File: src/rtl/adc_freq_pkg.sv
// Shared definitions for the ADC sample-clock divider bank: rate index type,
// bank size and the switch-boundary mask helper.
package adc_freq_pkg;

    localparam int ADC_FREQ_NUM   = 8;
    localparam int ADC_FREQ_SEL_W = 3;

    typedef logic [ADC_FREQ_SEL_W-1:0] adc_rate_t;

    // Low (m+base_shift+1) bits set: the counter bits that must all be ones for
    // both the old and the new divided clock to fall together on the next edge.
    function automatic logic [31:0] adc_boundary_mask(input adc_rate_t m, input int base_shift);
        return (32'd1 << (int'(m) + base_shift + 1)) - 32'd1;
    endfunction

endpackage

File: src/rtl/adc_sel_sync.sv
// Two-flop synchronizer for the rate-select index; synchronous active-low reset.
module adc_sel_sync
    import adc_freq_pkg::*;
(
    input  logic      clk_in,
    input  logic      rst_n_in,
    input  adc_rate_t d,
    output adc_rate_t q
);

    adc_rate_t stage1;

    always_ff @(posedge clk_in) begin
        if (!rst_n_in) begin
            stage1 <= '0;
            q      <= '0;
        end else begin
            stage1 <= d;
            q      <= stage1;
        end
    end

endmodule

File: src/rtl/adc_freq_div_gen.sv
// Power-of-two ADC sample-clock divider bank with glitch-free rate selection.
// Define ADC_FREQ_SEL_SYNC_EN to pass sel_in through a 2-flop synchronizer.
module adc_freq_div_gen
    import adc_freq_pkg::*;
#(
    parameter int BASE_SHIFT = 2,
    parameter int CNT_W      = 8 + BASE_SHIFT
) (
    input  logic                    clk_in,
    input  logic                    rst_n_in,
    input  logic [ADC_FREQ_SEL_W-1:0] sel_in,
    output logic [ADC_FREQ_NUM-1:0] clk_div_out,
    output logic                    clk_sel_out,
    output logic                    sample_stb_out,
    output logic                    sel_busy_out
);

    logic [CNT_W-1:0]        cnt;
    logic [CNT_W-1:0]        cnt_next;
    adc_rate_t               sel_src;
    adc_rate_t               sel_tgt;
    adc_rate_t               sel_act;
    adc_rate_t               sel_act_next;
    adc_rate_t               sel_max;
    logic [31:0]             cnt_ext;
    logic [31:0]             bnd_mask;
    logic                    busy;
    logic                    do_switch;
    logic [ADC_FREQ_NUM-1:0] div_next;
    logic                    clk_sel_next;

`ifdef ADC_FREQ_SEL_SYNC_EN
    adc_sel_sync u_sel_sync (
        .clk_in   (clk_in),
        .rst_n_in (rst_n_in),
        .d        (sel_in),
        .q        (sel_src)
    );
`else
    assign sel_src = sel_in;
`endif

    always_comb begin
        cnt_next  = cnt + 1'b1;
        busy      = (sel_tgt != sel_act);
        sel_max   = (sel_act > sel_tgt) ? sel_act : sel_tgt;
        bnd_mask  = adc_boundary_mask(sel_max, BASE_SHIFT);
        cnt_ext   = 32'(cnt);
        // Switch only where the slower of the two clocks falls, so neither
        // the outgoing nor the incoming clock is cut short.
        do_switch = busy && ((cnt_ext & bnd_mask) == bnd_mask);
        sel_act_next = do_switch ? sel_tgt : sel_act;

        div_next     = '0;
        clk_sel_next = 1'b0;
        for (int k = 0; k < ADC_FREQ_NUM; k++) begin
            div_next[k] = cnt_next[k+BASE_SHIFT];
            if (sel_act_next == ADC_FREQ_SEL_W'(k)) begin
                clk_sel_next = cnt_next[k+BASE_SHIFT];
            end
        end
    end

    always_ff @(posedge clk_in) begin
        if (!rst_n_in) begin
            cnt            <= '0;
            sel_tgt        <= '0;
            sel_act        <= '0;
            clk_div_out    <= '0;
            clk_sel_out    <= 1'b0;
            sample_stb_out <= 1'b0;
            sel_busy_out   <= 1'b0;
        end else begin
            cnt            <= cnt_next;
            sel_tgt        <= sel_src;
            sel_act        <= sel_act_next;
            clk_div_out    <= div_next;
            clk_sel_out    <= clk_sel_next;
            sample_stb_out <= clk_sel_next & ~clk_sel_out;
            // Registered image of (sel_tgt != sel_act) for the coming cycle.
            sel_busy_out   <= (sel_src != sel_act_next);
        end
    end

endmodule

File: config.mk
export PLATFORM = asap7
export DESIGN_NAME = adc_freq_div_gen
export DESIGN_NICKNAME = d
export VERILOG_FILES = /design/src/rtl/adc_freq_pkg.sv /design/src/rtl/adc_sel_sync.sv /design/src/rtl/adc_freq_div_gen.sv
export SDC_FILE = /design/constraint.sdc
export NUM_CORES = 1
export LEC_CHECK = 0
export ABC_AREA = 1
export BUFFER_PORTS_ARGS = -buffer_cell BUFx2_ASAP7_75t_R
export CAP_MARGIN = 15
export CORE_UTILIZATION = 50
export CORNER = TC
export DETAILED_ROUTE_END_ITERATION = 10
export GPL_ROUTABILITY_DRIVEN = 0
export PLACE_DENSITY = 0.73
export REMOVE_ABC_BUFFERS = 1
export SLEW_MARGIN = 40
export SYNTH_ARGS = -nofsm -noshare
export SYNTH_HDL_FRONTEND = slang
export SYNTH_SLANG_ARGS = --single-unit
File: constraint.sdc
# times in ps, capacitances in fF
create_clock -name clk_in -period 370 [get_ports clk_in]
set_input_delay 74 -clock clk_in [delete_from_list [all_inputs] [get_ports clk_in]]
set_output_delay 74 -clock clk_in [all_outputs]
set_load 3 [all_outputs]
# After elaboration in Yosys (flattened, before gate mapping)
# Index checks and enable logic that the tools add are counted.
dict set report word_totals {
  regBits 27
  latch_bits 0
  mem_bits_rw 0
  rom_bits 0
  inputBits 5
  n_memories 0
}
dict set report classes {
  addsub 4
  n_mul 0
  n_div 0
  magnitude_cmp 1
  eq_ne 10
  shifts 1
  mux 10
  bitwise_logic 3
  n_reduce_logical 2
}
# cell n
set ops {}
lappend ops {{$and 10x32->32} 1}
lappend ops {{$eq 32x32->1} 1}
lappend ops {{$shl 1x5->32 const A} 1}
lappend ops {{$sub 32x1->32 const B} 1}
lappend ops {{$eq 3x3->1 const B} 4}
lappend ops {{$add 10x1->10 const B} 1}
lappend ops {{$mux 1} 8}
lappend ops {{$eq 3x2->1 const B} 2}
lappend ops {{$mux 3} 2}
lappend ops {{$ne 3x3->1} 2}
lappend ops {{$add 4x1->5 const B} 1}
lappend ops {{$add 3x2->4 const B} 1}
lappend ops {{$eq 3x1->1 const B} 1}
lappend ops {{$gt 3x3->1} 1}
lappend ops {{$logic_not 3->1} 1}
lappend ops {{$and 1x1->1} 1}
lappend ops {{$logic_and 1x1->1} 1}
lappend ops {{$not 1->1} 1}

# Depth between registers and ports, before layout
dict set report depth {
  word_depth 20
  depth_mapped 18
}

# Worst setup path after synthesis
# OpenSTA, ideal clock, no wires.
dict set report synth_path {
  kind {register to register}
  start {register sel_tgt[1]}
  end {register sel_busy_out}
  setup_ps 21.5
  arrival_ps 375.4
  required_time_ps 348.5
  slack_ps -26.9
  path_stages_with_launch 16
  period_less_slack_ps 396.9
  path_cell_list {DFFHQNx1 -> INVx1 -> NOR2x1 -> AOI21x1 -> INVx2 -> NOR2x2 -> OAI21x1 -> NAND3x1 -> OAI21x1 -> NAND2x2 -> NOR2x2 -> NAND2x1 -> NAND2x1 -> XOR2x2 -> NOR2x1 -> AOI21x1}
}
dict set report synth_between {
  elab_chain_cells 11
}
# element line_no
set synth_lines {}
lappend synth_lines {{from (decl)} adc_freq_div_gen.sv:21} ;# adc_rate_t sel_tgt;
lappend synth_lines {{from (signal assigned)} adc_freq_div_gen.sv:75} ;# sel_tgt <= sel_src;
lappend synth_lines {{$gt 3x3->1} adc_freq_div_gen.sv:46} ;# sel_max = (sel_act > sel_tgt) ? sel_act : sel_tgt;
lappend synth_lines {{$mux 3} adc_freq_div_gen.sv:46}
lappend synth_lines {{$add 3x2->4} adc_freq_pkg.sv:13} ;# return (32'd1 << (int'(m) + base_shift + 1)) - 32'd1;
lappend synth_lines {{$add 4x1->5} adc_freq_pkg.sv:13}
lappend synth_lines {{$shl 1x5->32} adc_freq_pkg.sv:13}
lappend synth_lines {{$sub 32x1->32} adc_freq_pkg.sv:13}
lappend synth_lines {{$and 10x32->32} adc_freq_div_gen.sv:51} ;# do_switch = busy && ((cnt_ext & bnd_mask) == bnd_mask);
lappend synth_lines {{$eq 32x32->1} adc_freq_div_gen.sv:51}
lappend synth_lines {{$logic_and 1x1->1} adc_freq_div_gen.sv:51}
lappend synth_lines {{$mux 3 *} adc_freq_div_gen.sv:52} ;# sel_act_next = do_switch ? sel_tgt : sel_act;
lappend synth_lines {{$ne 3x3->1 *} adc_freq_div_gen.sv:81} ;# sel_busy_out <= (sel_src != sel_act_next);
lappend synth_lines {{to (signal assigned)} adc_freq_div_gen.sv:81}
lappend synth_lines {{to (decl)} adc_freq_div_gen.sv:15} ;# output logic sel_busy_out
# Every way passes the cells marked *; elsewhere a longest branch is shown, timed or not.
# A chain may end at the register's enable or synchronous reset.

# Worst setup path in the final report
dict set report layout_path {
  start {register sel_act[2]}
  end {register clk_sel_out}
}
dict set report layout_between {
  elab_chain_cells 19
}
# element line_no
set layout_lines {}
lappend layout_lines {{from (decl)} adc_freq_div_gen.sv:22} ;# adc_rate_t sel_act;
lappend layout_lines {{from (signal assigned)} adc_freq_div_gen.sv:76} ;# sel_act <= sel_act_next;
lappend layout_lines {{$gt 3x3->1} adc_freq_div_gen.sv:46}
lappend layout_lines {{$mux 3} adc_freq_div_gen.sv:46}
lappend layout_lines {{$add 3x2->4} adc_freq_pkg.sv:13}
lappend layout_lines {{$add 4x1->5} adc_freq_pkg.sv:13}
lappend layout_lines {{$shl 1x5->32} adc_freq_pkg.sv:13}
lappend layout_lines {{$sub 32x1->32} adc_freq_pkg.sv:13}
lappend layout_lines {{$and 10x32->32} adc_freq_div_gen.sv:51}
lappend layout_lines {{$eq 32x32->1} adc_freq_div_gen.sv:51}
lappend layout_lines {{$logic_and 1x1->1} adc_freq_div_gen.sv:51}
lappend layout_lines {{$mux 3 *} adc_freq_div_gen.sv:52}
lappend layout_lines {{$logic_not 3->1} adc_freq_div_gen.sv:58} ;# if (sel_act_next == ADC_FREQ_SEL_W'(k)) begin
lappend layout_lines {{$mux 1 (7 in series)} adc_freq_div_gen.sv:58}
lappend layout_lines {{$mux 1 *} adc_freq_div_gen.sv:58}
lappend layout_lines {{to (signal assigned)} adc_freq_div_gen.sv:78} ;# clk_sel_out <= clk_sel_next;
lappend layout_lines {{to (decl)} adc_freq_div_gen.sv:13} ;# output logic clk_sel_out,
# Marks and branches as above.

==> flow_summary_export.csv <==
group,metric,value,unit
logic_synthesis,ys_warn_count,1,
worst_setup_path,cp_num_buf_inv,3,
place,dpl_cell_area,25.43,um^2
power,p_sw,39.53,uW
detailed_routing,first_pass_iters,3,
sta,slew_headroom,80.51,%
logic_synthesis,synth_comb_area_leader,"simple AND/OR/NAND/NOR gates",
worst_setup_path,worstPathArrival,438,ps
detailed_routing,drt_iter0_markers,14,
grt,gr-total-overflow,0,
clock_tree,root_buffer,"BUFx2",
logic_synthesis,netlist_instances,183,
status,violations,"negative setup slack",
sta,setup_ws,-31.98,ps
detailed_routing,final_antenna_net_count,0,
power,p_int,87.65,uW
worst_setup_path,crit_fanout,6,
worst_setup_path,worstSetupPathType,"reg -> reg",
clock_tree,worstSkewPairLatency,45,ps
worst_setup_path,crit_slowest_cell,"DFFHQNx1",
grt,grt.total_usage,6.292,%
final_layout,layout.nets,220,
die,core-area,43.39,um^2
detailed_routing,drc_errors,0,
worst_setup_path,rrSetupSlack,-32,ps
logic_synthesis,synth-compound-area-share,18.12,%
power,netSwitchingFraction,31.08,%
power,p_per_area,4747,nW/um^2
final_layout,fillCellCount,254,
sta,setup_viol_count_final,3,
worst_hold_path,hp-class,"in -> reg",
die,fp.dieW,8.725,um
clock_tree,cts_buffers,3,
sta,slew_violations,0,
die,initial_utilization,52.12,%
clock_tree,ctsHoldBuffers,0,
grt,grt_pass1_vias,1483,
worst_setup_path,cp-start-kind,"flop",
clock_tree,cts.clk_slew.worst_paths,31,ps
worst_setup_path,max_stage_delay,72,ps
sta,hold_viol_final,0,
sta,max_freq,2.488,GHz
worst_setup_path,critPathCaptureType,"flop",
power,p_comb_share,27.1,%
worst_setup_path,crit_family,"compound AO/OA/AOI/OAI gates",
power,leakagePower,0.02535,uW
die,pin_count,16,
clock_tree,clock_path_buffers,2,
status,run_status,"complete, but fails checks",
logic_synthesis,synthAdderAreaFrac,0,%
flow_run,maxCapViolCount,0,
power,peakVddDrop,1012,uV
clock_tree,cts_tree,"done",
worst_setup_path,worstPathRequired,406,ps
worst_setup_path,cp_common_cell,"NAND2x2",
logic_synthesis,synth.distinct_cells,25,
place,hpwl,320.6,um
logic_synthesis,syn_area_per_cell,0.1236,um^2
logic_synthesis,yosys.area_share.simple,35.85,%
sta,fin_crit,402.0,ps
die,die_y,8.725,um
place,portBuffers,15,
detailed_routing,wl,366,um
logic_synthesis,syn_area,22.61,um^2
final_layout,area_growth,18.50,%
die,row_count,24,
final_layout,finalInstanceArea,26.80,um^2
detailed_routing,viasPerCell,5.439,
clock_tree,clock-sinks,19,
final_layout,final_layout_size_suffix_gt1_share,45.33,%
sta,rsz0062_at_grt,"yes",
worst_setup_path,crit_chain,"XNOR2x1, AOI21x1, BUFx3, AOI211x1, INVx1, NAND2x2, AOI21x1, OAI21x1, NAND2x2, OAI21x1, NAND2x2, INVx2, NAND2x1, AOI21x1, NAND2x2, NAND2x1",
detailed_routing,dr_total_vias,1425,
logic_synthesis,yosysSeqAreaShare,24.50,%
grt,grt_pass1_wl,614,um
power,seq_power_share,50.1,%
sta,fin_skew,3.669,ps
final_layout,antenna_cells,0,
detailed_routing,wl_per_cell,1.397,um
power,power.share.clock,22.8,%
logic_synthesis,synthXorXnorAreaFrac,10.83,%
sta,fin_setup_tns,-89.74,ps
die,dieArea,76.13,um^2
grt,grt_start_max_net_pins,15,
logic_synthesis,ys_ff_latch,19,
power,power,127.2,uW
sta,final_min_period_over_clock_period,108.6,%
sta,worst_slew_pin_slew,62.37,ps
clock_tree,cts-htree-levels,1,
==> final timing paths <==
kind | to | startpoint | depth (start not counted)
worst max-delay path | clk_sel_out | sel_act[2] | 16
worst min-delay path | sel_tgt[2] | sel_in[2] | 2
worst max register to register | clk_sel_out | sel_act[2] | 16
worst min register to register | sample_stb_out | clk_sel_out | 2
==> placed cells by master, fill, tap and decap left out, types with 2 or more instances in the layout <==
master    instances
XOR2x2           11
XNOR2x1           2
BUFx2            19
NAND3x1           2
AND2x2           12
NAND2x1          14
INVx2             5
NOR2x1           21
AOI21x1          17
BUFx3            24
OAI21x1          15
AND3x1            2
DFFHQNx1         18
NOR3x2            2
NAND2x2          12
INVx1            22
NOR2x2            6
==> per-stage QoR <==
step | cells | util (%) | worst slack [ps] | hold WS (ps)
finish | 262 | 61.76 | -31.98 | 46.81
global route | 262 | 61.76 | -47.90 | 43.68
CTS | 259 | 60.58 | -30.94 | 45.81
detailed placement | 250 | 58.60 | -39.58 | 56.59
global placement | 250 | 58.60 | -34.47 | 55.57
floorplan | 170 | - | -31.03 | 63.44
==> cell usage after synthesis <==
| cell type | n | area (um^2) |
|---|---|---|
| AND2x2 | 12 | 1.050 |
| NAND3x2 | 1 | 0.2916 |
| NAND2x2 | 10 | 1.458 |
| AOI211x1 | 1 | 0.1750 |
| XOR2x1 | 1 | 0.1750 |
| NOR3x2 | 1 | 0.2916 |
| NOR2x1 | 22 | 1.925 |
| NOR2x2 | 5 | 0.7290 |
| BUFx2 | 10 | 0.7290 |
| XOR2x2 | 11 | 1.764 |
| INVx1 | 22 | 0.9623 |
| DFFHQNx1 | 19 | 5.540 |
| AOI21x1 | 17 | 1.983 |
| XNOR2x2 | 1 | 0.1604 |
| AO21x2 | 1 | 0.1021 |
| AND3x1 | 2 | 0.1750 |
| NAND2x1 | 16 | 1.400 |
| NAND3x1 | 2 | 0.3208 |
| OAI21x1 | 15 | 1.750 |
| NOR3x1 | 2 | 0.3208 |
| XNOR2x1 | 2 | 0.3499 |
| AND2x4 | 1 | 0.1458 |
| BUFx6f | 3 | 0.4374 |
| INVx2 | 5 | 0.2916 |
| AO21x1 | 1 | 0.08748 |
==> metal layers <==
metal	GRT usage [%]	share of wire (%)	routed length [um]	up-vias
M7	0	0	0	-
M6	0	0	0	0
M5	2.694	4.1	15	0
M4	1.394	3.3	12	16
M3	14.22	56	204	34
M2	11.93	36	133	767
M1	-	-	-	608
==> state kept, by name (all words and copies together), names as in the netlist <==
| register | cells |
|---|---|
| clk_div_out | 8 |
| clk_sel_out | 1 |
| cnt | 2 |
| sample_stb_out | 1 |
| sel_act | 3 |
| sel_busy_out | 1 |
| sel_tgt | 3 |
==> cell families (layout without fill, tap and decap cells) <==
| group | after synthesis | after routing |
|---|---|---|
| buffers and inverters | 40 | 71 |
| XOR/XNOR | 15 | 15 |
| AO/OA/AOI/OAI | 35 | 35 |
| AND/OR/NAND/NOR | 74 | 74 |
| flip-flops | 19 | 19 |
==> power groups by stage <==
| stage | sequential (uW) | combinational [uW] | clock [uW] |
|---|---|---|---|
| final | 63.7 | 34.5 | 29.0 |
| after global routing | 63.9 | 35.9 | 31.3 |
| after CTS | 63.7 | 33.7 | 29.5 |
| after detailed placement | 66.4 | 32.9 | 0 |
| after global placement | 66.3 | 32.4 | 0 |
| after floorplan | 66.4 | 24.7 | 0 |
==> layout make-up <==
cell class / count / area [um^2] / area share [%]
multi-input cells: 124 / 14.96 / 55.82
well taps: 48 / 1.400 / 5.223
flip-flops and latches: 19 / 5.555 / 20.73
inverters: 27 / 1.254 / 4.679
clock buffers: 4 / 0.2916 / 1.088
repair buffers: 40 / 3.339 / 12.46
==> repair_timing <==
action / in CTS / in global routing
endpoints found under the setup margin: 4 / 6
pin swaps: 12 / 14
gates resized for setup: 2 / 3
setup buffers: 5 / 3
Power figures use the tool's default switching activity.
